### config.mk
export PLATFORM = asap7
export DESIGN_NAME = mem_dma_master_flat
export DESIGN_NICKNAME = d
export VERILOG_FILES = /design/src/rtl/mem_dma_master_if.sv /design/src/rtl/mem_dma_master.sv /design/src/flat_wrapper.sv
export SDC_FILE = /design/constraint.sdc
export NUM_CORES = 1
export LEC_CHECK = 0
export BUFFER_PORTS_ARGS = -buffer_cell BUFx4_ASAP7_75t_R
export CAP_MARGIN = 10
export CORE_ASPECT_RATIO = 1.25
export CORE_MARGIN = 1.5
export CORE_UTILIZATION = 35
export CORNER = TC
export CTS_BUF_LIST = BUFx4_ASAP7_75t_R BUFx8_ASAP7_75t_R
export DETAILED_ROUTE_END_ITERATION = 7
export PLACE_DENSITY_LB_ADDON = 0.1
export SYNTH_ARGS = -nofsm -noshare
export SYNTH_HDL_FRONTEND = slang
export SYNTH_SLANG_ARGS = --single-unit
### constraint.sdc
# times in ps, capacitances in fF
create_clock -name clk -period 710 [get_ports clk]
set_input_delay 142 -clock clk [delete_from_list [all_inputs] [get_ports clk]]
set_output_delay 142 -clock clk [all_outputs]
set_load 3 [all_outputs]
### src/rtl/mem_dma_master_if.sv
// Control and RAM-bus bundle for mem_dma_master.
// The master modport is the DMA engine's view; slave is the host/RAM side.
interface mem_dma_master_if #(
  parameter int unsigned ADDR_W = 32,
  parameter int unsigned DATA_W = 32,
  parameter int unsigned LEN_W  = 16
) ();
  logic              start;
  logic              mode;
  logic [ADDR_W-1:0] src;
  logic [ADDR_W-1:0] dst;
  logic [LEN_W-1:0]  len;
  logic [DATA_W-1:0] fill_value;
  logic              abort;
  logic              busy;
  logic              done;
  logic [LEN_W-1:0]  xfer_count;
  logic              mem_we;
  logic [ADDR_W-1:0] mem_addr;
  logic [DATA_W-1:0] mem_wdata;
  logic [DATA_W-1:0] mem_rdata;

  modport master (
    input  start, mode, src, dst, len, fill_value, abort, mem_rdata,
    output busy, done, xfer_count, mem_we, mem_addr, mem_wdata
  );

  modport slave (
    output start, mode, src, dst, len, fill_value, abort, mem_rdata,
    input  busy, done, xfer_count, mem_we, mem_addr, mem_wdata
  );
endinterface

### src/rtl/mem_dma_master.sv
// DMA bus initiator for a single-port word RAM: COPY (read src, write dst) or FILL (constant).
// Optional MEM_DMA_CHECKSUM_EN adds a running sum of all written words on port checksum.
module mem_dma_master #(
  parameter int unsigned ADDR_W = 32,
  parameter int unsigned DATA_W = 32,
  parameter int unsigned LEN_W  = 16
) (
  input  logic              clk,
  input  logic              rst,
`ifdef MEM_DMA_CHECKSUM_EN
  output logic [DATA_W-1:0] checksum,
`endif
  mem_dma_master_if.master  bus
);

  typedef enum logic [1:0] {StIdle, StRead, StWrite, StDone} state_e;

  state_e            state_q, state_d;
  logic              mode_q, mode_d;
  logic [ADDR_W-1:0] src_ptr_q, src_ptr_d;
  logic [ADDR_W-1:0] dst_ptr_q, dst_ptr_d;
  logic [LEN_W-1:0]  remaining_q, remaining_d;
  logic [LEN_W-1:0]  xfer_count_q, xfer_count_d;
  // Holds the word read in READ for COPY, or the captured fill constant for FILL.
  logic [DATA_W-1:0] data_q, data_d;
`ifdef MEM_DMA_CHECKSUM_EN
  logic [DATA_W-1:0] checksum_q, checksum_d;
`else
  // No checksum state in this build.
`endif

  always_comb begin
    state_d      = state_q;
    mode_d       = mode_q;
    src_ptr_d    = src_ptr_q;
    dst_ptr_d    = dst_ptr_q;
    remaining_d  = remaining_q;
    xfer_count_d = xfer_count_q;
    data_d       = data_q;
`ifdef MEM_DMA_CHECKSUM_EN
    checksum_d   = checksum_q;
`endif

    unique case (state_q)
      StIdle: begin
        if (bus.start) begin
          mode_d       = bus.mode;
          src_ptr_d    = bus.src;
          dst_ptr_d    = bus.dst;
          remaining_d  = bus.len;
          xfer_count_d = '0;
          data_d       = bus.mode ? bus.fill_value : '0;
`ifdef MEM_DMA_CHECKSUM_EN
          checksum_d   = '0;
`endif
          if (bus.len == '0) begin
            state_d = StDone;
          end else begin
            state_d = bus.mode ? StWrite : StRead;
          end
        end
      end
      StRead: begin
        data_d  = bus.mem_rdata;
        state_d = bus.abort ? StIdle : StWrite;
      end
      StWrite: begin
        // The write in this cycle always lands, so bookkeeping advances even on abort.
        xfer_count_d = xfer_count_q + LEN_W'(1);
        src_ptr_d    = src_ptr_q + ADDR_W'(1);
        dst_ptr_d    = dst_ptr_q + ADDR_W'(1);
        remaining_d  = remaining_q - LEN_W'(1);
`ifdef MEM_DMA_CHECKSUM_EN
        checksum_d   = checksum_q + data_q;
`endif
        if (bus.abort) begin
          state_d = StIdle;
        end else if (remaining_q == LEN_W'(1)) begin
          state_d = StDone;
        end else begin
          state_d = mode_q ? StWrite : StRead;
        end
      end
      StDone: begin
        state_d = StIdle;
      end
      default: begin
        state_d = StIdle;
      end
    endcase
  end

  always_ff @(posedge clk or posedge rst) begin
    if (rst) begin
      state_q      <= StIdle;
      mode_q       <= 1'b0;
      src_ptr_q    <= '0;
      dst_ptr_q    <= '0;
      remaining_q  <= '0;
      xfer_count_q <= '0;
      data_q       <= '0;
`ifdef MEM_DMA_CHECKSUM_EN
      checksum_q   <= '0;
`endif
    end else begin
      state_q      <= state_d;
      mode_q       <= mode_d;
      src_ptr_q    <= src_ptr_d;
      dst_ptr_q    <= dst_ptr_d;
      remaining_q  <= remaining_d;
      xfer_count_q <= xfer_count_d;
      data_q       <= data_d;
`ifdef MEM_DMA_CHECKSUM_EN
      checksum_q   <= checksum_d;
`endif
    end
  end

  // Outputs decode straight from registered state so an async reset clears them at once.
  always_comb begin
    bus.busy       = (state_q == StRead) || (state_q == StWrite);
    bus.done       = (state_q == StDone);
    bus.mem_we     = (state_q == StWrite);
    bus.xfer_count = xfer_count_q;
    bus.mem_addr   = '0;
    bus.mem_wdata  = '0;
    unique case (state_q)
      StRead:  bus.mem_addr = src_ptr_q;
      StWrite: begin
        bus.mem_addr  = dst_ptr_q;
        bus.mem_wdata = data_q;
      end
      default: ;
    endcase
  end

`ifdef MEM_DMA_CHECKSUM_EN
  assign checksum = checksum_q;
`endif

endmodule

### src/flat_wrapper.sv
// flat-port wrapper written by rule: the top's interface ports become plain ports
module mem_dma_master_flat 
#(
  parameter int unsigned ADDR_W = 32,
  parameter int unsigned DATA_W = 32,
  parameter int unsigned LEN_W  = 16
)
  (clk, rst, bus_start, bus_mode, bus_src, bus_dst, bus_len, bus_fill_value, bus_abort, bus_mem_rdata, bus_busy, bus_done, bus_xfer_count, bus_mem_we, bus_mem_addr, bus_mem_wdata);
  mem_dma_master_if #(.ADDR_W(ADDR_W), .DATA_W(DATA_W), .LEN_W(LEN_W)) bus_i ();
  input  logic clk;
  input  logic rst;
  input wire logic [$bits(bus_i.start)-1:0] bus_start;
  input wire logic [$bits(bus_i.mode)-1:0] bus_mode;
  input wire logic [$bits(bus_i.src)-1:0] bus_src;
  input wire logic [$bits(bus_i.dst)-1:0] bus_dst;
  input wire logic [$bits(bus_i.len)-1:0] bus_len;
  input wire logic [$bits(bus_i.fill_value)-1:0] bus_fill_value;
  input wire logic [$bits(bus_i.abort)-1:0] bus_abort;
  input wire logic [$bits(bus_i.mem_rdata)-1:0] bus_mem_rdata;
  output wire logic [$bits(bus_i.busy)-1:0] bus_busy;
  output wire logic [$bits(bus_i.done)-1:0] bus_done;
  output wire logic [$bits(bus_i.xfer_count)-1:0] bus_xfer_count;
  output wire logic [$bits(bus_i.mem_we)-1:0] bus_mem_we;
  output wire logic [$bits(bus_i.mem_addr)-1:0] bus_mem_addr;
  output wire logic [$bits(bus_i.mem_wdata)-1:0] bus_mem_wdata;
  assign bus_i.start = bus_start;
  assign bus_i.mode = bus_mode;
  assign bus_i.src = bus_src;
  assign bus_i.dst = bus_dst;
  assign bus_i.len = bus_len;
  assign bus_i.fill_value = bus_fill_value;
  assign bus_i.abort = bus_abort;
  assign bus_i.mem_rdata = bus_mem_rdata;
  assign bus_busy = bus_i.busy;
  assign bus_done = bus_i.done;
  assign bus_xfer_count = bus_i.xfer_count;
  assign bus_mem_we = bus_i.mem_we;
  assign bus_mem_addr = bus_i.mem_addr;
  assign bus_mem_wdata = bus_i.mem_wdata;
  mem_dma_master #(.ADDR_W(ADDR_W), .DATA_W(DATA_W), .LEN_W(LEN_W)) u_core (.clk(clk), .rst(rst), .bus(bus_i));
endmodule
==> run summary, run 1 <==
After detailed routing, the M3 layer carries 1830 µm of wire. After synthesis, flip-flops and latches occupy 38.3% of the total area. Global routing used 9.15% of the available tracks across all layers.

For this design the ratio of total power to cell area is 9540 nW/µm². Data on the critical path is required at its endpoint by 568 ps. The run gives 2690 µm as the placed wire-length estimate after detailed placement. Setup repair after global routing left no endpoint under its margin.

Static leakage: 120 nW. TritonCTS built the clock tree. The worst hold path cell count came out at 1.

Entering global routing, the biggest net connects 90 pins. Dividing the detail-routed wire length by the instance count gives 2.64 µm. Before antenna repair, the detailed router went through 4 iterations.

The run gives 44.6% as the final core area utilization. Of the cells placed in the final design, the portion with a size suffix greater than 1 is 30.9%. Most common cell after layout, fill and taps aside: BUFx4_ASAP7_75t_R. The sum of routed wire length over all layers is 3840 µm.

Cell internal power was estimated by the tool at 877 µW. In the synthesized netlist, the number of instances is 974. The number of cells on the worst reg-to-reg path is 5.

The worst pin sits at a relative slew slack of 25.5%. Per report_power, the sequential group accounts for 32.2% of the total. In this run, post-CTS repair resized a total of 0 instances. 0 antenna diodes ended up in the layout. In this run, synthesis produced a sequential element count of 131. The most used flip-flop cell after synthesis is DFFASRHQNx1_ASAP7_75t_R. For this configuration, the core starts out at a cell density of 35.4%. The run gives 12.6% as the clock power share. The buffer count from post-CTS setup fixing was 0. The shortest period the worst path allows was 564 ps.

The M4 wire length was 412 µm. The netlist uses 34 different library cells. Summing all multi-input logic gate instances after layout gives 69.8 µm². In this run the worst path has a maximum fanout of 49.

The logs give 225 for the number of design-rule violations left by the first detailed-router iteration and 0 for the setup violation total in the final timing report. The run gives 66 ps as the source-to-sink clock delay at the later pin of the worst-skew pair. Walking the worst path, the cells encountered are BUFx3 > NAND2x1 > BUFx6f > BUFx24 > NOR2x1 > BUFx4.

Counting the buffers created by CTS gives 17. The congestion estimate from routability-driven global placement came to 0.551. For the residual antenna-violating net count after detailed routing, the log shows 0. STA classifies the critical path startpoint as a register. The number of endpoints with negative hold slack in the final report was 0. After floorplanning, the core was sized to cover 366 µm².

The post-placement worst setup slack is 210 ps, and the die span in x is 20.2 µm. Master cell of the clock root buffer: BUFx8_ASAP7_75t_R. The path class of the lowest-slack min-delay path was register to register.

Leaving out fill and tap cells, the most frequent cells in the layout are BUFx4_ASAP7_75t_R (233), DFFASRHQNx1_ASAP7_75t_R (131), TIEHIx1_ASAP7_75t_R (131), AO21x1_ASAP7_75t_R (90), INVx1_ASAP7_75t_R (87). The tools report the startpoint of the most critical hold path as u_core.src_ptr_q[3]. The clock-pin slew on the worst setup and hold paths is 15 ps, and the reported max-cap violation count is 0. After floorplanning, the core was divided into 79 placement rows. The clock skew was 4.84 ps.

The critical path's largest stage delay is 61 ps. Based on the critical path, the design can be clocked at up to 1770 MHz. The tools report the start point of the critical path as u_core.state_q[0]. For the worst setup path, the data arrival time is 422 ps. The number of buffers and inverters on the critical path is 4. The critical path in this run is classified as register to primary output.

The hold path endpoint is u_core.src_ptr_q[3]. The number of nets in the layout is 1431, and the deepest clock path buffer count is 2. The endpoint identified for the worst register-to-register timing path is u_core.src_ptr_q[28]. Global routing finished with a remaining overflow of 0. The floorplan step defined a die boundary enclosing 496 µm². The register cell area after layout is 49.7 µm².

Among cell families on the critical path, the largest total delay comes from buffers and inverters. Across all register-to-register paths, the minimum setup slack is 258 ps. The tools report the startpoint of the worst-slack reg-to-reg timing path as u_core.state_q[1]. Net switching is 43.8% of the power. For this design, the slowest cell found on the critical path is DFFASRHQNx1_ASAP7_75t_R. The average instance area after synthesis was 0.133 µm²; the final non-filler cell total was 1453.

Summing over every cut layer, the via total after detailed routing is 11000. The worst path uses 79.5% of the clock period. VDD sags by at most 2.40 mV. The H-tree generated during clock tree synthesis spans 4 levels.

From synthesis to final layout, the design area changed by 26.1%. The first global-routing pass estimated 5750 µm of wire. The tools report the worst hold slack as 63.8 ps.

The number of top-level design ports is 232, and the fraction of power consumed by combinational cells is 55.2%. The run finished with clean final reports. For this run, design rule violations remaining after detail routing come to 0. In this run, post-CTS hold repair placed 0 buffers.

STA classifies the critical path endpoint as a primary output. The via count of the first global-routing pass came out at 9774. The wire length on M2 is 1510 µm, and the die height is 24.5 µm. The analysis attributes to net switching a power of 682 µW.

The sink count of the clock tree is 131, and the worst path setup slack after routing is 146 ps. The via-per-instance ratio is 7.55, and the final-report max-slew violation count is 0. The placed instance count is 1420, and the number of warnings printed during yosys synthesis is 1. Count of port buffers added during placement: 231. For this run, asynchronously set or reset flops after synthesis account for 100%. The number of fillers in the final layout was 2012; the aggregate negative setup slack was 0 ps. For the pin with the worst max-slew slack, the measured transition is 238 ps. The run gives 130 µm² as the post-synthesis instance area.
## per-stage QoR
step | instance area [µm²] | power [mW]
final | 164 | 1.56
after detailed placement | 159 | 1.36
after global placement | 159 | 1.36
after CTS | 163 | 1.56
after global routing | 164 | 1.62
after floorplan | 135 | 1.17
## logic make-up (layout without fill, tap and decap cells)
group	count (synthesis)	in the layout	share of synthesized area [%]
compound gates	320	320	28.5
xor+xnor	9	9	1.11
buf+inv	175	366	7.88
flops	131	131	38.3
other cells	1	131	0.0337
simple gates	338	338	24.2
## sequential cells by signal (all words and copies together), names as in the netlist
name / count
u_core.data_q: 32
u_core.src_ptr_q: 32
u_core.dst_ptr_q: 32
u_core.bus.xfer_count: 16
u_core.state_q: 2
u_core.remaining_q: 16
u_core.mode_q: 1
## cell usage after synthesis, drive strengths merged, types with 9 or more instances
| master | instances | area [µm²] |
|---|---|---|
| AOI21 | 14 | 1.63 |
| OR2 | 20 | 1.75 |
| AO22 | 25 | 3.28 |
| OR5 | 14 | 1.63 |
| OR4 | 39 | 3.98 |
| AND4 | 17 | 1.74 |
| AND2 | 9 | 0.787 |
| AO32 | 17 | 1.98 |
| AO221 | 12 | 1.75 |
| INV | 90 | 3.94 |
| OR3 | 40 | 3.50 |
| NAND2 | 52 | 4.55 |
| NOR2 | 61 | 5.34 |
| OAI22 | 39 | 5.69 |
| DFFASRHQN | 131 | 49.7 |
| AND3 | 75 | 6.56 |
| AO21 | 91 | 7.96 |
| AOI22 | 9 | 1.31 |
| OA211 | 13 | 1.52 |
| OA21 | 61 | 6.23 |
| BUF | 85 | 6.28 |
| OAI21 | 20 | 2.33 |
## area by class of cell
type / count / share of cell area [%]
Timing Repair Buffer: 244 / 15.4
Tap cell: 158 / 2.82
Inverter: 90 / 2.45
Sequential cell: 131 / 30.4
Tie cell: 131 / 3.50
Clock inverter: 9 / 0.392
Clock buffer: 23 / 2.37
Multi-Input combinational cell: 667 / 42.7
## worst register-to-register path: cells and delay by family (launching register included)
family	cells	stage delay, ps
AOI/OAI and AO/OA	1	165
buffers and inverters	2	149
DFF	1	63
and+or+nand+nor	2	55
## power by group through the flow
| stage | logic, mW | registers (mW) | clock network [mW] |
|---|---|---|---|
| after floorplan | 0.703 | 0.469 | 0 |
| after CTS | 0.860 | 0.502 | 0.200 |
| final | 0.860 | 0.502 | 0.197 |
| after detailed placement | 0.857 | 0.506 | 0 |
| after global routing | 0.904 | 0.511 | 0.207 |
| after global placement | 0.855 | 0.506 | 0 |
## worst max path at each step
stage               slack [ps]  depth (start not counted)                  endpoint
finish                     146                          6         bus_mem_wdata[28]
global route               130                          5          bus_mem_addr[23]
CTS                        151                          5          bus_mem_addr[23]
detailed placement         210                          6      u_core.src_ptr_q[28]
global placement           214                          6      u_core.src_ptr_q[28]
floorplan                  215                          1  u_core.bus.xfer_count[0]
## routing by layer
metal / vias up / share of wire (%) / GRT usage, %
M7: - / 0 / 0
M5: 0 / 2.5 / 2.18
M4: 97 / 11 / 4.03
M3: 644 / 47 / 17.8
M2: 6209 / 39 / 20.9
M1: 4016 / - / -
M6: 0 / 0 / 0
Note: power is estimated with default switching activity, not from simulation.
==> inputs of run 2 (changes only) <==
==> constraint.sdc (replaced) <==
# times in ps, capacitances in fF
create_clock -name clk -period 540 [get_ports clk]
set_input_delay 108 -clock clk [delete_from_list [all_inputs] [get_ports clk]]
set_output_delay 108 -clock clk [all_outputs]
set_load 3 [all_outputs]
==> run summary, run 2 (synthesized netlist as in run 1, its figures left out) <==
The run gives 122 nW (was 120 nW) as the static leakage. Wire length on M2: 1540 µm (was 1510 µm). The logs give 0 (unchanged) for the number of endpoints with negative hold slack in the final report and 3870 µm (was 3840 µm) for the sum of routed wire length over all layers. The flow ran to the end, and the final reports show no timing, DRC or antenna violations.

The clock skew was 4.76 ps (was 4.84 ps). The tools report the worst path arrival time as 401 ps (was 422 ps). The total congestion overflow came out at 0 (unchanged). The actual slew at the worst max-slew pin works out to 266 ps (was 238 ps). The logs give 4 (unchanged) for the count of TritonRoute iterations in the first routing pass and 9819 (was 9774) for the via count of the first global-routing pass.

The count of port buffers added during placement was 231 (unchanged); the source-to-sink clock delay at the later pin of the worst-skew pair was 66 ps (about the same). The aggregate negative setup slack is 0 ps (unchanged). The final antenna diode count is 0 (unchanged), and the via-per-instance ratio is 7.57 (was 7.55). The tools report the type of element capturing the critical path as a primary output (unchanged).

The global-route wire length before repair is 5790 µm (was 5750 µm), and the post-synthesis to final-layout area growth is 26.9% (was 26.1%). The via count came out at 11000 (about the same). The worst path uses 94.3% of the clock period. The die height was 24.5 µm (unchanged); the relative slew slack was 16.9% (was 25.5%). Maximum number of pins on one net before global-route repair: 90 (unchanged). The tools report the master cell of the clock root buffer as BUFx8_ASAP7_75t_R (unchanged).

The last weighted congestion value of the routability-driven placer was 0.548 (was 0.551). The clock-pin slew on the worst setup and hold paths came out at 16 ps (was 15 ps). Based on the critical path, the design can be clocked at up to 1960 MHz. The post-cts sizing count came out at 0 (unchanged). After layout, the minimum clock period comes to 509 ps. The area of the core came out at 366 µm² (unchanged). Path class of the lowest-slack min-delay path: register to register (unchanged).

The tools report the final-report max-slew violation count as 0 (unchanged). Setup repair after global routing left no endpoint under its margin. The logs give 407 µm (was 412 µm) for the M4 wire length and 317 (was 225) for the number of design-rule violations left by the first detailed-router iteration. The wire length on M3 came out at 1810 µm (was 1830 µm). For the maximum level of the CTS H-tree, the log shows 4 (unchanged).

The full die area was 496 µm² (unchanged). The number of rows in the core area came out at 79 (unchanged). The deepest clock path buffer count came out at 2 (unchanged).

For the number of nets in the layout, the log shows 1438 (was 1431). The worst-path maximum fanout works out to 48 (was 49). TritonCTS built the clock tree.

For the number of top-level design ports, the log shows 232 (unchanged). The share of post-route cells with drive strength above 1 came out at 31.3% (was 30.9%). Final core area utilization: 44.9% (was 44.6%). The startpoint-to-endpoint class of the critical path was register to primary output (unchanged). Top flop regs: u_core.data_q: 32 flops, u_core.dst_ptr_q: 32 flops, u_core.src_ptr_q: 32 flops (unchanged). The data required time at the worst endpoint was 432 ps (was 568 ps); the starting density of the core was 35.4% (unchanged).

The placed wire-length estimate after detailed placement was 2730 µm (was 2690 µm); the worst ir drop on vdd was 3.92 mV (was 2.40 mV). The run gives 0 (unchanged) as the residual antenna-violating net count after detailed routing. The power density over cell area is 12600 nW/µm² (was 9540 nW/µm²). The buffer count from post-CTS setup fixing was 0 (unchanged); the routed wire length per instance was 2.65 µm (was 2.64 µm). The post-cts hold buffer count is 0 (unchanged).

The setup violation total in the final timing report was 0 (unchanged); the total routing resource utilization after global routing was 9.18% (was 9.15%). Critical path startpoint category: a register (unchanged). The most common cell after layout, fill and taps aside was BUFx4_ASAP7_75t_R (unchanged). Most frequent cells in the layout: BUFx4_ASAP7_75t_R (232), DFFASRHQNx1_ASAP7_75t_R (131), TIEHIx1_ASAP7_75t_R (131), AO21x1_ASAP7_75t_R (90), INVx1_ASAP7_75t_R (87) (was BUFx4_ASAP7_75t_R (233), DFFASRHQNx1_ASAP7_75t_R (131), TIEHIx1_ASAP7_75t_R (131), AO21x1_ASAP7_75t_R (90), INVx1_ASAP7_75t_R (87)). The tools report the DRC violations left as 0 (unchanged).

The run gives 17 (unchanged) as the number of CTS-inserted buffers. The reported max-cap violation count is 0 (unchanged). Sink count of the clock tree: 131 (unchanged).

The die span in x is 20.2 µm (unchanged).
==> run 2: changes by cell type in the layout (fill, tap and decap cells not counted), sizes merged <==
cell | before | now
INV | 99 | 98
BUF | 267 | 275
==> run 2: per-layer routing <==
metal  vias to the layer above  part of all wire [%]  GRT usage (%)
M2                        6237                    40           21.6
M3                         676                    47           17.4
M7                           -                  0.10         0.0894
M5                           3                   2.8           2.34
M6                           3                     0         0.0124
M1                        4030                     -              -
M4                         100                    11           3.64
==> run 2: through the flow <==
| stage | setup slack [ps] | area (µm²) | hold slack [ps] | cells | total power [mW] |
|---|---|---|---|---|---|
| after global routing | 17.2 | 165 | 66.4 | 1460 | 2.15 |
| after CTS | 73.4 | 164 | 63.7 | 1459 | 2.07 |
| after floorplan | 79.0 | 135 | 59.9 | 1104 | 1.54 |
| after global placement | 126 | 159 | 63.4 | 1427 | 1.80 |
| final | 30.6 | 165 | 63.7 | 1460 | 2.07 |
| after detailed placement | 125 | 159 | 64.0 | 1427 | 1.80 |
==> run 2: critical path, stage by stage (launching register included) <==
cell and delay [ps]:
DFFASRHQNx1_ASAP7_75t_R 84, NAND2x1_ASAP7_75t_R 32, BUFx6f_ASAP7_75t_R 42, BUFx24_ASAP7_75t_R 50
OAI22x1_ASAP7_75t_R 29, BUFx4_ASAP7_75t_R 37
==> run 2: worst paths after layout <==
| kind | from | to | slack, ps | depth (start not counted) |
|---|---|---|---|---|
| min in group asynchronous | rst | u_core.data_q[18] | 76 | 2 |
| max | u_core.state_q[0] | bus_mem_addr[10] | 31 | 5 |
| min reg2reg | u_core.bus.xfer_count[14] | u_core.bus.xfer_count[14] | 64 | 1 |
| max reg2reg | u_core.state_q[1] | u_core.src_ptr_q[31] | 126 | 6 |
| min | u_core.bus.xfer_count[14] | u_core.bus.xfer_count[14] | 64 | 1 |
| max in group asynchronous | rst | u_core.dst_ptr_q[11] | 341 | 3 |
==> run 2: power by group <==
group	internal, mW	total, mW	switching (mW)
clock network	0.152	0.267	0.115
registers	0.476	0.663	0.187
logic	0.540	1.14	0.600
==> run 2: layout make-up <==
class / instances / area, µm²
fill: 1983 / 202
multi-input combinational: 667 / 69.8
sequential: 131 / 49.7
timing repair buffer: 251 / 26.0
tie: 131 / 5.73
tap: 158 / 4.61
clock buffer: 24 / 4.13
inverter: 90 / 4.01
clock inverter: 8 / 0.583
==> inputs of run 3 (changes only) <==
--- a/config.mk
+++ b/config.mk
@@ -9,7 +9,7 @@
 export CAP_MARGIN = 10
 export CORE_ASPECT_RATIO = 1.25
 export CORE_MARGIN = 1.5
-export CORE_UTILIZATION = 35
+export CORE_UTILIZATION = 55
 export CORNER = TC
 export CTS_BUF_LIST = BUFx4_ASAP7_75t_R BUFx8_ASAP7_75t_R
 export DETAILED_ROUTE_END_ITERATION = 7
==> run summary, run 3 (synthesized netlist as in run 1, its figures left out) <==
The full die area was 338 µm² (was 496 µm²). The sink count of the clock tree was 131 (unchanged). For the DRC violations left, the log shows 0 (unchanged).

Endpoint of the most critical register-to-register path: u_core.src_ptr_q[18] (was u_core.src_ptr_q[31]). The number of endpoints with negative hold slack in the final report is 0 (unchanged), and the actual slew at the worst max-slew pin is 244 ps (was 266 ps). The via count of the first global-routing pass was 10100 (was 9819). The path class of the lowest-slack min-delay path is input pin to register (was register to register).

The tools report the total congestion overflow as 0 (unchanged). The final-report max-slew violation count is 0 (unchanged). The shortest period the worst path allows is 523 ps (was 509 ps), and the placed instance count is 1393 (was 1427). The residual antenna-violating net count after detailed routing is 0 (unchanged).

The static leakage is 119 nW (was 122 nW), and the total routing resource utilization after global routing is 12.0% (was 9.18%). For the last weighted congestion value of the routability-driven placer, the log shows 0.551 (was 0.548). The switching part of the total power was 43.5% (was 43.6%). The logs give 0 (unchanged) for the post-cts sizing count and 1.14 mW (was 1.17 mW) for the total internal power.

The count of port buffers added during placement was 231 (unchanged). Sequential fraction of design power: 32.8% (was 32.0%). The tools report the switching component of the power as 880 µW (was 903 µW).

The sum of routed wire length over all layers is 3430 µm (was 3870 µm). The run gives 249 (was 317) as the number of design-rule violations left by the first detailed-router iteration. Type of element capturing the critical path: a primary output (unchanged).

Data required time at the worst endpoint: 432 ps (about the same). The setup violation total in the final timing report was 0 (unchanged); the area of the core was 233 µm² (was 366 µm²). The final antenna diode count was 0 (unchanged); the post-synthesis to final-layout area growth was 25.2% (was 26.9%).

The most common cell after layout, fill and taps aside was BUFx4_ASAP7_75t_R (unchanged). The worst reg-to-reg setup slack is 128 ps (was 126 ps), and the die span in x is 16.7 µm (was 20.2 µm). Fmax: 1910 MHz (was 1960 MHz).

TritonCTS built the clock tree. The master cell of the clock root buffer was BUFx4_ASAP7_75t_R (was BUFx8_ASAP7_75t_R). The reported max-cap violation count came out at 0 (unchanged).

The critical-path cell with the highest stage delay was BUFx6f_ASAP7_75t_R (was DFFASRHQNx1_ASAP7_75t_R). Top flop regs: u_core.data_q: 32 flops, u_core.dst_ptr_q: 32 flops, u_core.src_ptr_q: 32 flops (unchanged). The die height was 20.2 µm (was 24.5 µm); the clock power share was 11.8% (was 12.9%). Most frequent cells in the layout: BUFx4_ASAP7_75t_R (235), DFFASRHQNx1_ASAP7_75t_R (131), TIEHIx1_ASAP7_75t_R (131), AO21x1_ASAP7_75t_R (90), INVx1_ASAP7_75t_R (87) (was BUFx4_ASAP7_75t_R (232), DFFASRHQNx1_ASAP7_75t_R (131), TIEHIx1_ASAP7_75t_R (131), AO21x1_ASAP7_75t_R (90), INVx1_ASAP7_75t_R (87)).

The run gives 80 ps (was 66 ps) as the source-to-sink clock delay at the later pin of the worst-skew pair. For the number of CTS-inserted buffers, the log shows 17 (unchanged). The worst path arrival time was 415 ps (was 401 ps); the clock-pin slew on the worst setup and hold paths was 17 ps (was 16 ps). The startpoint-to-endpoint class of the critical path was register to primary output (unchanged). The count of TritonRoute iterations in the first routing pass was 4 (unchanged); the post-cts hold buffer count was 0 (unchanged). The cell class contributing the biggest share of worst-path delay was buffers and inverters (unchanged). The critical path's largest stage delay came out at 70 ps (was 84 ps). The tools report the startpoint of the worst-slack reg-to-reg timing path as u_core.state_q[0] (was u_core.state_q[1]). The startpoint of the most critical hold path is bus_src[5] (was u_core.bus.xfer_count[14]).

The deepest clock path buffer count is 2 (unchanged). The fraction of power consumed by combinational cells is 55.3% (was 55.1%), and the global-route wire length before repair is 5290 µm (was 5790 µm). The hold path endpoint is u_core.src_ptr_q[5] (was u_core.bus.xfer_count[14]).

The routed wire length per instance is 2.41 µm (was 2.65 µm), and the buffer count from post-CTS setup fixing is 0 (unchanged). The worst path buffer plus inverter count was 3 (unchanged). The relative slew slack came out at 23.6% (was 16.9%).

The number of nets in the layout was 1435 (was 1438). The tools report the aggregate negative setup slack as 0 ps (unchanged). The via-per-instance ratio was 7.82 (was 7.57).

The worst-path maximum fanout works out to 89 (was 48). The final non-filler cell total is 1422 (was 1460). The number of rows in the core area is 63 (was 79), and the path depth of the worst reg2reg path is 6 (unchanged).

The tools report the starting density of the core as 55.6% (was 35.4%). Worst hold path cell count: 3 (was 1). The critical path startpoint category is a register (unchanged).

The number of fillers in the final layout is 1329 (was 1983), and the worst ir drop on vdd is 4.80 mV (was 3.92 mV). Setup repair after global routing left no endpoint under its margin. The fraction of the cycle the final worst path needs was 96.9% (was 94.3%); the number of top-level design ports was 232 (unchanged).

The maximum level of the CTS H-tree is 4 (unchanged). The run finished with clean final reports. The logs give 5.16 ps (was 4.76 ps) for the clock skew and 11100 (was 11000) for the via count.

Share of post-route cells with drive strength above 1: 30.9% (was 31.3%). The power density over cell area was 12400 nW/µm² (was 12600 nW/µm²). Crit-path cells: INVx2 > NAND2x1 > BUFx6f > OAI22x1 > BUFx4 (was NAND2x1 > BUFx6f > BUFx24 > OAI22x1 > BUFx4). The maximum number of pins on one net before global-route repair was 90 (unchanged).

The placed wire-length estimate after detailed placement came out at 2470 µm (was 2730 µm).
[run 3: cell types whose count changed in the layout (fill, tap and decap cells not counted), moves of 2 or more]
cell / change
BUFx4_ASAP7_75t_R: +3
BUFx6f_ASAP7_75t_R: +2
INVx4_ASAP7_75t_R: -2
BUFx3_ASAP7_75t_R: -3
BUFx8_ASAP7_75t_R: -4
[run 3: worst max-delay path by stage]
stage                            from                       end  slack (ps)  depth (start not counted)
floorplan                         rst  u_core.bus.xfer_count[0]          79                          1
global placement    u_core.state_q[0]          bus_mem_addr[31]         115                          4
detailed placement  u_core.state_q[0]          bus_mem_addr[27]         109                          4
CTS                 u_core.state_q[0]          bus_mem_addr[27]          24                          4
global route        u_core.state_q[1]          bus_mem_addr[14]           1                          5
finish              u_core.state_q[1]          bus_mem_addr[12]          17                          5
[run 3: layout make-up]
type / count / area, µm² / area share [%]
Inverter: 90 / 4.01 / 2.47
Sequential cell: 131 / 49.7 / 30.6
Tap cell: 126 / 3.67 / 2.26
Clock buffer: 23 / 3.73 / 2.30
Timing Repair Buffer: 248 / 25.4 / 15.6
Tie cell: 131 / 5.73 / 3.53
Clock inverter: 6 / 0.379 / 0.233
Multi-Input combinational cell: 667 / 69.8 / 43.0
[run 3: through the flow]
step | hold WS, ps | util (%) | power (mW) | area, µm² | setup slack, ps
after CTS | 54.5 | 69.6 | 2.02 | 162 | 23.7
after global placement | 63.8 | 67.8 | 1.77 | 158 | 115
after detailed placement | 64.4 | 67.8 | 1.78 | 158 | 109
after floorplan | 59.9 | - | 1.54 | 135 | 79.0
after global routing | 52.3 | 69.6 | 2.09 | 162 | 1.37
final | 57.0 | 69.6 | 2.02 | 162 | 16.8
[run 3: worst reg2reg max path, delay by kind of cell (launching register included)]
| family | cells | stage delay (ps) |
|---|---|---|
| AO/OA/AOI/OAI | 1 | 37 |
| buffers and inverters | 2 | 109 |
| flip-flops | 1 | 92 |
| AND/OR/NAND/NOR | 3 | 167 |
[run 3: power by group through the flow]
stage	combinational (mW)	clock [mW]	sequential (mW)
global route	1.16	0.250	0.673
CTS	1.11	0.240	0.661
detailed placement	1.11	0	0.666
global placement	1.10	0	0.665
finish	1.12	0.239	0.664
floorplan	0.924	0	0.617
[run 3: metal layers]
metal / part of all wire, % / vias up / track usage (%) / routed length (µm)
M1: - / 4021 / - / -
M2: 34 / 6031 / 27.5 / 1160
M3: 49 / 927 / 24.4 / 1700
M4: 13 / 140 / 3.38 / 442
M5: 3.6 / 2 / 3.21 / 123
M6: 0.058 / 0 / 0 / 2
M7: 0 / - / 0 / 0
